[config.mk]
export PLATFORM = asap7
export DESIGN_NAME = adc_spi_fsm
export DESIGN_NICKNAME = d
export VERILOG_FILES = /design/src/rtl/adc_spi_pkg.sv /design/src/rtl/adc_spi_cmd_shreg.sv /design/src/rtl/adc_spi_fsm.sv
export SDC_FILE = /design/constraint.sdc
export NUM_CORES = 1
export LEC_CHECK = 0
export BUFFER_PORTS_ARGS = -buffer_cell BUFx2_ASAP7_75t_R
export CAP_MARGIN = 20
export CORE_MARGIN = 1.5
export CORE_UTILIZATION = 57
export CORNER = WC
export CTS_CLUSTER_DIAMETER = 50
export DETAILED_ROUTE_END_ITERATION = 7
export GPL_ROUTABILITY_DRIVEN = 0
export PLACE_DENSITY = 0.78
export SYNTH_ARGS = -nofsm -noshare
export SYNTH_HDL_FRONTEND = slang
export SYNTH_HIERARCHICAL = 1
export SYNTH_MINIMUM_KEEP_SIZE = 0
export SYNTH_SLANG_ARGS = --single-unit
[constraint.sdc]
# times in ps, capacitances in fF
create_clock -name clk -period 420 [get_ports clk]
set_clock_uncertainty 5 [all_clocks]
set_input_delay 42 -clock clk [delete_from_list [all_inputs] [get_ports clk]]
set_output_delay 42 -clock clk [all_outputs]
set_load 1 [all_outputs]
[src/rtl/adc_spi_pkg.sv]
// Shared types and default constants for the ADC SPI frame controller.
// Holds the FSM state enum and the default frame geometry.
// Optional macro used by the top: ADC_SPI_DONE_PULSE_EN (adds a done pulse output).
package adc_spi_pkg;

  // FSM states: idle, command shift-out, sample read window, chip-select high hold
  typedef enum logic [1:0] {
    ST_IDLE = 2'd0,
    ST_CMD  = 2'd1,
    ST_READ = 2'd2,
    ST_HOLD = 2'd3
  } adc_spi_state_t;

  // Default frame geometry: start, single-ended, channel 0, MSB-first format
  localparam int         DEF_CMD_BITS       = 4;
  localparam logic [3:0] DEF_CMD            = 4'b1101;
  localparam int         DEF_READ_BITS      = 12;
  localparam int         DEF_CS_HIGH_CYCLES = 2;

  // Counter width able to hold (count-1) for the largest of the three phases
  function automatic int cnt_width(input int a, input int b, input int c);
    int m;
    int w;
    m = a;
    if (b > m) m = b;
    if (c > m) m = c;
    w = $clog2(m);
    if (w < 1) w = 1;
    return w;
  endfunction

endpackage

[src/rtl/adc_spi_cmd_shreg.sv]
// Parallel-load, MSB-first shift register holding the ADC command word.
// Latency: load/shift take effect on the next rising edge; next_bit is combinational from the register.
// Backpressure: none; load has priority over shift, both are single-cycle strobes from the FSM.
module adc_spi_cmd_shreg #(
  parameter int W = 4
) (
  input  logic         clk,
  input  logic         reset,
  input  logic         load,
  input  logic         shift,
  input  logic [W-1:0] load_val,
  output logic         next_bit
);

  logic [W-1:0] q;
  logic [W-1:0] q_shifted;

  // The bit that will sit at the MSB after the next shift is the one the FSM presents next
  assign q_shifted = q << 1;
  assign next_bit  = q_shifted[W-1];

  // Load the command word at frame start, then move one bit toward the MSB per command cycle
  always_ff @(posedge clk or negedge reset) begin
    if (!reset) begin
      q <= '0;
    end else if (load) begin
      q <= load_val;
    end else if (shift) begin
      q <= q_shifted;
    end
  end

endmodule

[src/rtl/adc_spi_fsm.sv]
// Frames one ADC conversion per start_read: chip_en low, command bits out on sdo, then a reading window.
// Latency: chip_en/sdo change on the edge sampling start_read; frame is CMD_BITS+READ_BITS cycles plus CS_HIGH_CYCLES hold.
// Backpressure: start_read is ignored while busy (not queued), except a held request restarts on the final hold edge.
// Optional macro ADC_SPI_DONE_PULSE_EN adds a one-cycle registered done pulse coincident with chip_en rising.
module adc_spi_fsm
  import adc_spi_pkg::*;
#(
  parameter int                  CMD_BITS       = DEF_CMD_BITS,
  parameter logic [CMD_BITS-1:0] CMD            = CMD_BITS'(DEF_CMD),
  parameter int                  READ_BITS      = DEF_READ_BITS,
  parameter int                  CS_HIGH_CYCLES = DEF_CS_HIGH_CYCLES
) (
  input  logic clk,
  input  logic reset,
  input  logic start_read,
`ifdef ADC_SPI_DONE_PULSE_EN
  output logic done,
`endif
  output logic sdo,
  output logic reading,
  output logic chip_en
);

  localparam int              CNT_W     = cnt_width(CMD_BITS, READ_BITS, CS_HIGH_CYCLES);
  localparam logic [CNT_W-1:0] CMD_LOAD  = CNT_W'(CMD_BITS - 1);
  localparam logic [CNT_W-1:0] READ_LOAD = CNT_W'(READ_BITS - 1);
  localparam logic [CNT_W-1:0] HOLD_LOAD = CNT_W'(CS_HIGH_CYCLES - 1);
  localparam logic [CNT_W-1:0] CNT_ONE   = CNT_W'(1);

  adc_spi_state_t   state;
  logic [CNT_W-1:0] cnt;
  logic             cnt_zero;
  logic             frame_start;
  logic             shift_en;
  logic             cmd_next_bit;

  assign cnt_zero = (cnt == '0);

  // A frame starts from IDLE, or directly out of the last HOLD cycle when the request is still held
  assign frame_start = start_read &&
                       ((state == ST_IDLE) || ((state == ST_HOLD) && cnt_zero));

  // Advance the command word on every CMD cycle except the one that leaves for READ
  assign shift_en = (state == ST_CMD) && !cnt_zero;

  adc_spi_cmd_shreg #(
    .W (CMD_BITS)
  ) u_cmd_shreg (
    .clk      (clk),
    .reset    (reset),
    .load     (frame_start),
    .shift    (shift_en),
    .load_val (CMD),
    .next_bit (cmd_next_bit)
  );

  // Frame sequencer: owns the phase counter and drives all outputs from registers
  always_ff @(posedge clk or negedge reset) begin
    if (!reset) begin
      state   <= ST_IDLE;
      cnt     <= '0;
      chip_en <= 1'b1;
      sdo     <= 1'b0;
      reading <= 1'b0;
`ifdef ADC_SPI_DONE_PULSE_EN
      done    <= 1'b0;
`endif
    end else begin
`ifdef ADC_SPI_DONE_PULSE_EN
      done <= 1'b0;
`endif
      case (state)
        ST_IDLE: begin
          if (frame_start) begin
            state   <= ST_CMD;
            chip_en <= 1'b0;
            sdo     <= CMD[CMD_BITS-1];
            cnt     <= CMD_LOAD;
          end
        end

        ST_CMD: begin
          if (cnt_zero) begin
            // CMD[0] has been on the wire for a full cycle; open the sample window
            state   <= ST_READ;
            sdo     <= 1'b0;
            reading <= 1'b1;
            cnt     <= READ_LOAD;
          end else begin
            sdo <= cmd_next_bit;
            cnt <= cnt - CNT_ONE;
          end
        end

        ST_READ: begin
          if (cnt_zero) begin
            state   <= ST_HOLD;
            reading <= 1'b0;
            chip_en <= 1'b1;
            cnt     <= HOLD_LOAD;
`ifdef ADC_SPI_DONE_PULSE_EN
            done    <= 1'b1;
`endif
          end else begin
            cnt <= cnt - CNT_ONE;
          end
        end

        ST_HOLD: begin
          if (cnt_zero) begin
            if (frame_start) begin
              // Back-to-back request: chip_en has met its minimum high time
              state   <= ST_CMD;
              chip_en <= 1'b0;
              sdo     <= CMD[CMD_BITS-1];
              cnt     <= CMD_LOAD;
            end else begin
              state <= ST_IDLE;
            end
          end else begin
            cnt <= cnt - CNT_ONE;
          end
        end

        default: begin
          state   <= ST_IDLE;
          chip_en <= 1'b1;
          sdo     <= 1'b0;
          reading <= 1'b0;
        end
      endcase
    end
  end

endmodule

==> impl_metrics.toml, run 1 <==
[status]
run_status = "finished, final reports clean"

[finish]
highest_count_cells_in_the_layout_ignoring_fill_and_taps = "16 x BUFx2_ASAP7_75t_R, 14 x TIEHIx1_ASAP7_75t_R, 12 x DFFASRHQNx1_ASAP7_75t_R"
n_antenna_cell = 0
layout.filler_cells = 94
utilization_pct = 72.24
number_of_nets_at_the_end_of_the_flow = 103
final_common_cell = "BUFx2_ASAP7_75t_R"
flow.area_growth_from_synthesis_pct = 19.56
final_layout_size_suffix_gt1_share_pct = 35.35

[synthesis]
post_synth_main_area_contributors = "DFFASRHQNx1_ASAP7_75t_R 44%, OA211x2_ASAP7_75t_R 4.5%, BUFx6f_ASAP7_75t_R 4.2%"
synth_top_area_share_pct = 43.58
synthesis.instances = 76
postSynthAreaPerCell_um2 = 0.1374
yosys.area.top_type = "DFFASRHQNx1_ASAP7_75t_R"
synth_cell_types = 28
syn_area_um2 = 10.44
synth-warning-count = 33
flop_and_latch_count_out_of_synthesis = 12
ys_seq_area_share_pct = 43.58

[clock_network]
tritoncts.num_buffers = 3
clock_pin_transition_on_the_worst_setup_and_hold_timing_paths_ps = 35
ctsHtreeMaxLevel = 1
worst_skew_pair.late_latency_ps = 60
cts_tree = "built"
cts-root-to-sink-buffers = 2
cts.repair_timing.setup_buffer_count = 0
cts.sinks = 12
cts_root_buffer_type = "BUFx2_ASAP7_75t_R"

[worst_setup_path]
slowest_stage = "DFFASRHQNx1_ASAP7_75t_R"
library_cell_appearing_most_often_on_the_critical_path = "AND2x2_ASAP7_75t_R"
cp_data_required_time_ps = 451
setup.worst_path.end_class = "flip-flop"
timing.rr.end = "u_cmd_shreg/q[1]$_DFFE_PN0P_"
worstPathMaxFanout = 7
regToRegSetupSlack_ps = 28
r2r-start = "state[0]$_DFFE_PN0P_"
crit_path_cell_trace = "AND2x2, AO21x1, AND2x2, INVx3, OA211x2, AO21x2"
criticalPathCategory = "reg2reg"
worst_ep_arrival_time_ps = 423
critical_path.startpoint_type = "flip-flop"
critical_path.startpoint = "state[0]$_DFFE_PN0P_"
worst_r2r_path_depth = 6
slowest_delay_ps = 129

[sta]
finalHoldWorstSlack_ps = 10.97
setup_violations = 0
period_share_pct = 93.37
setup_tns_ps = 0
timing.final.max_slew_violations = 0
slew-limit-headroom_pct = 71.00
worst-slew-pin-transition_ps = 92.79
grt_setup_unrepaired = "false"
max_freq_mhz = 2550
final_hold_viol_count = 0
period_needed_ps = 392.1

[floorplanning]
design.core.area_um2 = 17.28
design.die.area_um2 = 52.98
i_o_pins = 6
fp-row-count = 15
fp.dieH_um = 7.279
initial_core_util_pct = 60.42
die_outline_width_um = 7.279

[worst_hold_path]
hold_path_startpoint = "start_read"
min_delay_worst_endpoint = "state[0]$_DFFE_PN0P_"
hold-path-cell-count = 3
hp-class = "in2reg"

[route]
route.vias.total = 733
top_signal_layer_used = "M5"
routedWlPerCell_um = 1.279
detailedRoute.firstPassIterationCount = 2
wl_m3_um = 81
drtIter0Drc = 8
wl_m2_um = 60
wl_um = 165
route.detailed.vias_per_inst = 5.682
final_antenna_net_count = 0
drc = 0
m4_wirelength_um = 16

[grt]
grt_first_pass_wirelength_um = 269
first_global_vias = 651
grt.overflow.total = 0
globalRouteTotalUtil_pct = 4.167
largest_net_degree_at_the_start_of_global_routing = 12

[power_and_ir_drop]
power_leakage_nw = 108.0
pwr_density_cell_nw_per_um2 = 13080
power.total_uw = 163.3
peakVddDrop_v = 0.003696

[placement]
buffer_ports.inserted = 5
detailed_place_hpwl_um = 119.6

[run]
drv.max_cap_violation_count = 0
-- cell families after synthesis --
group | share of synthesized area, %
other | 1.257
AO/OA/AOI/OAI | 23.32
buffers and inverters | 11.31
flip-flops | 43.58
AND/OR/NAND/NOR | 20.53
-- Yosys cell counts (all sizes together) --
cell type / n
TIELO: 1
OAI21: 3
NOR2: 4
AO21: 6
OA22: 1
OR2: 1
AOI21: 3
OR4: 1
INV: 10
OA211: 4
AND4: 2
AND3: 3
DFFASRHQN: 12
AO32: 1
OR3: 3
AOI22: 1
TIEHI: 2
BUF: 6
OA21: 3
NAND2: 4
AND2: 4
NAND3: 1
-- per-layer routing --
layer  vias up  GRT usage (%)
M7           -              0
M6           0              0
M5           0          1.898
M4           9          1.622
M3          52          7.914
M2         390          9.032
M1         282              -
-- layout make-up --
class	count	area (um2)	area share, %
repair buffers	13	0.9477	7.593
multi-input cells	45	4.578	36.68
tie cells	15	0.6561	5.257
inverters	10	0.4811	3.855
clock buffers	4	0.3937	3.154
well taps	30	0.8748	7.009
flip-flops and latches	12	4.549	36.45
-- critical path: cells and delay by family, from the launching register on --
| family | cells | cell delay (ps) |
|---|---|---|
| compound gates | 3 | 104 |
| flops | 1 | 129 |
| buf+inv | 1 | 20 |
| simple gates | 2 | 109 |
-- registers in the layout, indices dropped and copies added (netlist names) --
register / count
chip_en: 1
state: 2
sdo: 1
reading: 1
cnt: 4
u_cmd_shreg/q: 3
-- power by group --
part | internal, mW | switching, mW | leakage [nW]
logic | 0.0457 | 0.0410 | 73.7
clock network | 0.0119 | 0.00853 | 6.13
registers | 0.0441 | 0.0119 | 28.2
-- through the flow --
step | worst slack, ps | area, um2 | instances
global placement | 40.55 | 11.80 | 121
detailed placement | 31.29 | 11.80 | 121
CTS | 29.50 | 12.48 | 129
finish | 27.86 | 12.48 | 129
floorplan | 31.09 | 10.96 | 88
global route | 19.78 | 12.48 | 129
-- timing repair --
item                                    CTS  global route
hold endpoints to repair                 12             0
gates resized for setup                   0             0
hold buffers                              4             0
endpoints found under the setup margin    0             0
-- worst max path at each step --
stage,to,cells past startpoint
6_report,u_cmd_shreg/q[1]$_DFFE_PN0P_,6
5_1_grt,u_cmd_shreg/q[1]$_DFFE_PN0P_,6
2_1_floorplan,u_cmd_shreg/q[2]$_DFFE_PN0P_,8
3_5_place_dp,u_cmd_shreg/q[1]$_DFFE_PN0P_,6
3_3_place_gp,u_cmd_shreg/q[1]$_DFFE_PN0P_,6
4_1_cts,u_cmd_shreg/q[1]$_DFFE_PN0P_,6
No activity file was read; power rests on OpenSTA's default activity.
==> run 2, diff against run 1 <==
--- a/config.mk
+++ b/config.mk
@@ -5,15 +5,16 @@
 export SDC_FILE = /design/constraint.sdc
 export NUM_CORES = 1
 export LEC_CHECK = 0
+export ABC_AREA = 1
 export BUFFER_PORTS_ARGS = -buffer_cell BUFx2_ASAP7_75t_R
 export CAP_MARGIN = 20
 export CORE_MARGIN = 1.5
-export CORE_UTILIZATION = 57
+export CORE_UTILIZATION = 58
 export CORNER = WC
 export CTS_CLUSTER_DIAMETER = 50
 export DETAILED_ROUTE_END_ITERATION = 7
 export GPL_ROUTABILITY_DRIVEN = 0
-export PLACE_DENSITY = 0.78
+export PLACE_DENSITY = 0.79
 export SYNTH_ARGS = -nofsm -noshare
 export SYNTH_HDL_FRONTEND = slang
 export SYNTH_HIERARCHICAL = 1
==> constraint.sdc (replaced) <==
# times in ps, capacitances in fF
create_clock -name clk -period 385 [get_ports clk]
set_clock_uncertainty 5 [all_clocks]
set_input_delay 38.5 -clock clk [delete_from_list [all_inputs] [get_ports clk]]
set_output_delay 38.5 -clock clk [all_outputs]
set_load 1 [all_outputs]
==> run 2 against run 1 <==
  * Sequential share of layout area down 5.1 points
  * Critical path depth increased by 2
  * Die area increased by 5.2%
  * Synthesized cell count rose by 18%
  * Sequential cell count did not move
  * Critical endpoint is now u_cmd_shreg/q[2]$_DFFE_PN0P_
  * Highest routed layer unchanged
==> impl_metrics.toml, run 2 <==
[power_and_ir_drop]
peakVddDrop_v = 0.004557
pwr_density_cell_nw_per_um2 = 14690
power.total_uw = 213.4
cellInternalPower_uw = 114.8
pwr-share-clk_pct = 10.7
swShare_pct = 46.14
power.share.sequential_pct = 27.4
power_leakage_nw = 128.1
p_switching_uw = 98.44
share_comb_of_total_power_pct = 62.0

[worst_setup_path]
setup.worst_path.end_class = "flip-flop"
slowest_stage = "DFFASRHQNx1_ASAP7_75t_R"
crit_family = "simple AND/OR/NAND/NOR gates"
cp_data_required_time_ps = 417
worstPathMaxFanout = 3
crit_buf_inv = 2
criticalPathCategory = "reg2reg"
crit_path_cell_trace = "NAND2x1, INVx1, NAND2x1, AND2x2, INVx1, NAND2x2, OAI21x1, NAND2x2"
critical_path.startpoint_type = "flip-flop"
worst_ep_arrival_time_ps = 401
slowest_delay_ps = 103

[finish]
final_common_cell = "BUFx2_ASAP7_75t_R"
top_regs = "cnt: 4 flops, u_cmd_shreg/q: 3 flops, state: 2 flops"
number_of_nets_at_the_end_of_the_flow = 125
largest_register = "cnt"
flow.area_growth_from_synthesis_pct = 25.44
highest_count_cells_in_the_layout_ignoring_fill_and_taps = "18 x BUFx2_ASAP7_75t_R, 16 x INVx1_ASAP7_75t_R, 14 x TIEHIx1_ASAP7_75t_R"
final_layout_size_suffix_gt1_share_pct = 28.93
n_antenna_cell = 0
largest_reg_flops = 4
layout.filler_cells = 101

[route]
route.vias.total = 799
drc = 0
final_antenna_net_count = 0
routedWlPerCell_um = 1.196
drtIter0Drc = 3
route.detailed.vias_per_inst = 5.222
wl_um = 183
detailedRoute.firstPassIterationCount = 3

[synthesis]
syn_area_um2 = 11.58
synthesis.instances = 90
post_synth_main_area_contributors = "DFFASRHQNx1_ASAP7_75t_R 39%, OAI21x1_ASAP7_75t_R 8.1%, NOR2x1_ASAP7_75t_R 6.8%"
synth_cell_types = 20
synth_xor_xnor_area_share_pct = 2.897
synth-warning-count = 33
dominant_combinational_cell_family_by_area_after_synthesis = "simple AND/OR/NAND/NOR gates"
ys_seq_area_share_pct = 39.29
compound_gate_portion_of_the_synthesized_area_pct = 18.39
synth_top_area_share_pct = 39.29
post_synth_and_or_nand_nor_area_fraction_pct = 30.23
yosys.area.top_type = "DFFASRHQNx1_ASAP7_75t_R"
synth_commonest_cells = "16 x INVx1_ASAP7_75t_R, 12 x DFFASRHQNx1_ASAP7_75t_R, 9 x NOR2x1_ASAP7_75t_R"
postSynthAreaPerCell_um2 = 0.1286
synth-adder-area-share_pct = 0
yosys.cell_count.top_type = "INVx1_ASAP7_75t_R"
yosys_most_used_dff = "DFFASRHQNx1_ASAP7_75t_R"
flop_and_latch_count_out_of_synthesis = 12
synth_async_sr_flop_share_pct = 100.0

[clock_network]
clock_pin_transition_on_the_worst_setup_and_hold_timing_paths_ps = 37
tritoncts.num_buffers = 3
worst_skew_pair.late_latency_ps = 61
ctsHtreeMaxLevel = 1
cts_root_buffer_type = "BUFx2_ASAP7_75t_R"
cts-root-to-sink-buffers = 2
cts_tree = "built"
cts.sinks = 12
cts.repair_timing.setup_buffer_count = 0

[sta]
slew-limit-headroom_pct = 76.39
final.setup.worst_slack_ps = 15.76
setup_tns_ps = 0
max_freq_mhz = 2708
period_needed_ps = 369.2
setup_violations = 0
period_share_pct = 95.91
finalHoldWorstSlack_ps = 15.62
final_hold_viol_count = 0
grt_setup_unrepaired = "false"
timing.final.max_slew_violations = 0
worst-slew-pin-transition_ps = 75.54

[floorplanning]
design.core.area_um2 = 19.13
i_o_pins = 6
fp.dieH_um = 7.467
fp-row-count = 16
die_outline_width_um = 7.467
design.die.area_um2 = 55.76
initial_core_util_pct = 60.52

[grt]
grt_first_pass_wirelength_um = 343
grt.overflow.total = 0
first_global_vias = 803
globalRouteTotalUtil_pct = 4.612
largest_net_degree_at_the_start_of_global_routing = 12

[placement]
detailed_place_hpwl_um = 150.8
buffer_ports.inserted = 5
pre_cts_ws_ps = 15.85

[worst_hold_path]
hp-class = "in2async"

[run]
drv.max_cap_violation_count = 0

[status]
run_status = "finished, final reports clean"
[run 2: cell count changes in the layout (fill, tap and decap cells not counted), moves of 4 or more]
cell	change
INVx1_ASAP7_75t_R	+8
NOR2x1_ASAP7_75t_R	+5
OAI21x1_ASAP7_75t_R	+5
NAND2x1_ASAP7_75t_R	+4
NAND2x2_ASAP7_75t_R	+4
OA211x2_ASAP7_75t_R	-4
[run 2: kinds of logic after synthesis]
kind of cell / count (synthesis)
xor gates and xnor gates: 2
buffers and inverters: 19
other: 3
AOI/OAI and AO/OA: 19
and+or+nand+nor: 35
DFF: 12
[run 2: worst paths after layout]
path | slack (ps) | from | depth (start not counted) | end
worst max-delay path | 16 | cnt[3]$_DFF_PN0_ | 8 | u_cmd_shreg/q[2]$_DFFE_PN0P_
worst min-delay path | 16 | reset | 4 | chip_en$_DFFE_PN1P_
worst max register to register | 16 | cnt[3]$_DFF_PN0_ | 8 | u_cmd_shreg/q[2]$_DFFE_PN0P_
worst min register to register | 82 | u_cmd_shreg/q[0]$_DFFE_PN0P_ | 1 | u_cmd_shreg/q[0]$_DFFE_PN0P_
max in group asynchronous | 276 | reset | 5 | u_cmd_shreg/q[2]$_DFFE_PN0P_
min in group clk | 19 | start_read | 3 | cnt[3]$_DFF_PN0_
[run 2: what timing repair did]
| item | CTS | global route |
|---|---|---|
| hold buffers | 4 | 0 |
| resized for setup | 0 | 0 |
| hold endpoints to repair | 12 | 0 |
[run 2: power by group through the flow]
| stage | Sequential, mW | Combinational (mW) | Clock, mW |
|---|---|---|---|
| global route | 0.0595 | 0.140 | 0.0243 |
| detailed placement | 0.0593 | 0.132 | 0 |
| global placement | 0.0589 | 0.130 | 0 |
| CTS | 0.0586 | 0.133 | 0.0229 |
| floorplan | 0.0604 | 0.107 | 0 |
| finish | 0.0584 | 0.132 | 0.0228 |
[run 2: worst min-delay path, stage by stage]
cell	delay (ps)
BUFx2_ASAP7_75t_R	19
BUFx2_ASAP7_75t_R	22
BUFx2_ASAP7_75t_R	22
BUFx2_ASAP7_75t_R	28
[run 2: final cells by class]
| class | instances | area [um2] | area share (%) |
|---|---|---|---|
| clock buffer | 4 | 0.3937 | 2.711 |
| inverter | 19 | 0.9331 | 6.426 |
| multi-input combinational | 56 | 5.963 | 41.06 |
| sequential | 12 | 4.549 | 31.33 |
| tap | 32 | 0.9331 | 6.426 |
| tie | 15 | 0.6561 | 4.518 |
| timing repair buffer | 15 | 1.094 | 7.530 |
[run 2: per-layer routing]
layer / track usage [%] / wire length [um] / vias to the layer above
M1: - / - / 318
M2: 9.313 / 65 / 442
M3: 9.482 / 94 / 32
M4: 1.955 / 16 / 7
M5: 1.694 / 6 / 0
M6: 0 / 0 / 0
M7: 0 / 0 / -
[run 2: stage by stage]
stage / std cells / utilization, % / instance area [um2]
after floorplan: 102 / - / 12.10
after detailed placement: 145 / 72.33 / 13.84
final: 153 / 75.91 / 14.52
after global placement: 145 / 72.33 / 13.84
after CTS: 153 / 75.91 / 14.52
after global routing: 153 / 75.91 / 14.52
==> run 3, diff against run 2 <==
--- a/config.mk
+++ b/config.mk
@@ -14,6 +14,7 @@
 export CTS_CLUSTER_DIAMETER = 50
 export DETAILED_ROUTE_END_ITERATION = 7
 export GPL_ROUTABILITY_DRIVEN = 0
+export GPL_TIMING_DRIVEN = 0
 export PLACE_DENSITY = 0.79
 export SYNTH_ARGS = -nofsm -noshare
 export SYNTH_HDL_FRONTEND = slang
==> run 3 against run 2 <==
  * Cell count rose by 3.9%
  * Combinational power rose by 11%
  * Utilization rose by 2.2 points
==> impl_metrics.toml, run 3 (synthesis gave the netlist of run 2 again) <==
[status]
run_status = "finished, final reports clean"

[sta]
setup_violations = 0
worst-slew-pin-transition_ps = 77.27
finalHoldWorstSlack_ps = 20.54
period_needed_ps = 375.2
final_hold_viol_count = 0
slew-limit-headroom_pct = 75.85
period_share_pct = 97.44
max_freq_mhz = 2666
setup_tns_ps = 0
timing.final.max_slew_violations = 0

[route]
drc = 0
detailedRoute.firstPassIterationCount = 2
wl_m3_um = 107
route.vias.total = 857
wl_um = 208
drtIter0Drc = 8
routedWlPerCell_um = 1.308
route.detailed.vias_per_inst = 5.390
top_signal_layer_used = "M5"
final_antenna_net_count = 0
wl_m2_um = 66
m4_wirelength_um = 26

[clock_network]
clock_pin_transition_on_the_worst_setup_and_hold_timing_paths_ps = 30
worst_skew_pair.late_latency_ps = 60
cts_root_buffer_type = "BUFx2_ASAP7_75t_R"
ctsHtreeMaxLevel = 1
tritoncts.num_buffers = 3
cts-root-to-sink-buffers = 2
cts.sinks = 12
cts_tree = "built"

[finish]
largest_reg_flops = 4
n_antenna_cell = 0
flow.area_growth_from_synthesis_pct = 29.09
top_regs = "cnt: 4 flops, u_cmd_shreg/q: 3 flops, state: 2 flops"
number_of_nets_at_the_end_of_the_flow = 132
layout.filler_cells = 97
largest_register = "cnt"
final_layout_size_suffix_gt1_share_pct = 33.86
final_common_cell = "BUFx2_ASAP7_75t_R"
highest_count_cells_in_the_layout_ignoring_fill_and_taps = "24 x BUFx2_ASAP7_75t_R, 15 x INVx1_ASAP7_75t_R, 14 x TIEHIx1_ASAP7_75t_R"

[floorplanning]
initial_core_util_pct = 60.52
design.die.area_um2 = 55.76
fp.dieH_um = 7.467
i_o_pins = 6
die_outline_width_um = 7.467
design.core.area_um2 = 19.13
fp-row-count = 16

[worst_setup_path]
worstPathMaxFanout = 6
worst_ep_arrival_time_ps = 403
critical_path.startpoint = "state[1]$_DFFE_PN0P_"
r2r-start = "state[1]$_DFFE_PN0P_"
critical_path.startpoint_type = "flip-flop"
criticalPathCategory = "reg2reg"
cp_data_required_time_ps = 413
setup.worst_path.end_class = "flip-flop"

[power_and_ir_drop]
power_leakage_nw = 134.6
power.total_uw = 220.0
peakVddDrop_v = 0.004582
pwr_density_cell_nw_per_um2 = 14720

[grt]
largest_net_degree_at_the_start_of_global_routing = 12
grt_first_pass_wirelength_um = 322
globalRouteTotalUtil_pct = 4.575
first_global_vias = 750
grt.overflow.total = 0

[placement]
buffer_ports.inserted = 5
detailed_place_hpwl_um = 146.9

[worst_hold_path]
hp-class = "in2reg"
hold_path_startpoint = "start_read"

[run]
drv.max_cap_violation_count = 0
==> run 3: final timing paths <==
path,to,slack [ps],cells past startpoint
max in group asynchronous,state[1]$_DFFE_PN0P_,272,5
min reg2reg,u_cmd_shreg/q[0]$_DFFE_PN0P_,84,1
max reg2reg,u_cmd_shreg/q[2]$_DFFE_PN0P_,10,6
min,cnt[3]$_DFF_PN0_,21,3
max,u_cmd_shreg/q[2]$_DFFE_PN0P_,10,6
min in group asynchronous,chip_en$_DFFE_PN1P_,21,4
==> run 3: repair_timing <==
action / 4_1_cts / 5_1_grt
endpoints found under the setup margin: 2 / 2
endpoints found under the hold margin: 12 / 0
pin swaps: 1 / 3
gates resized for setup: 0 / 2
setup buffers: 4 / 9
hold buffers: 4 / 0
==> run 3: report_power, final <==
part | switching (mW) | leakage (nW) | internal [mW] | total [mW]
Sequential | 0.0110 | 27.2 | 0.0482 | 0.0592
Combinational | 0.0837 | 105 | 0.0619 | 0.146
Clock | 0.00887 | 2.83 | 0.00625 | 0.0151
Total | 0.104 | 135 | 0.116 | 0.220
==> run 3: per-layer routing <==
layer / GRT usage (%) / up-vias
M1: - / 332
M2: 8.939 / 456
M3: 9.151 / 62
M4: 1.665 / 7
M5: 2.651 / 0
M6: 0 / 0
M7: 0 / -
==> run 3: layout make-up <==
class                   instances  area [um2]  area share [%]
multi-input cells              56       6.022           40.29
flip-flops and latches         12       4.549           30.44
repair buffers                 22       1.618           10.83
inverters                      19      0.9477           6.341
well taps                      32      0.9331           6.244
tie cells                      15      0.6561           4.390
clock buffers                   3      0.2187           1.463
==> run 3: critical path, cell delays in order (launching register included) <==
cell and delay (ps):
DFFASRHQNx1_ASAP7_75t_R 115, INVx1_ASAP7_75t_R 47, OAI21x1_ASAP7_75t_R 45, NAND2x2_ASAP7_75t_R 34, INVx4_ASAP7_75t_R 23, OR3x1_ASAP7_75t_R 55
NAND2x2_ASAP7_75t_R 23
==> run 3: per-stage QoR <==
| step | worst slack [ps] | instances | utilization (%) | cell area (um2) |
|---|---|---|---|---|
| 2_1_floorplan | 14.70 | 102 | - | 12.10 |
| 3_3_place_gp | -4.839 | 139 | 70.05 | 13.40 |
| 3_5_place_dp | -9.330 | 139 | 70.05 | 13.40 |
| 4_1_cts | 1.454 | 150 | 74.31 | 14.22 |
| 5_1_grt | -1.966 | 159 | 78.13 | 14.94 |
| 6_report | 9.844 | 159 | 78.13 | 14.94 |
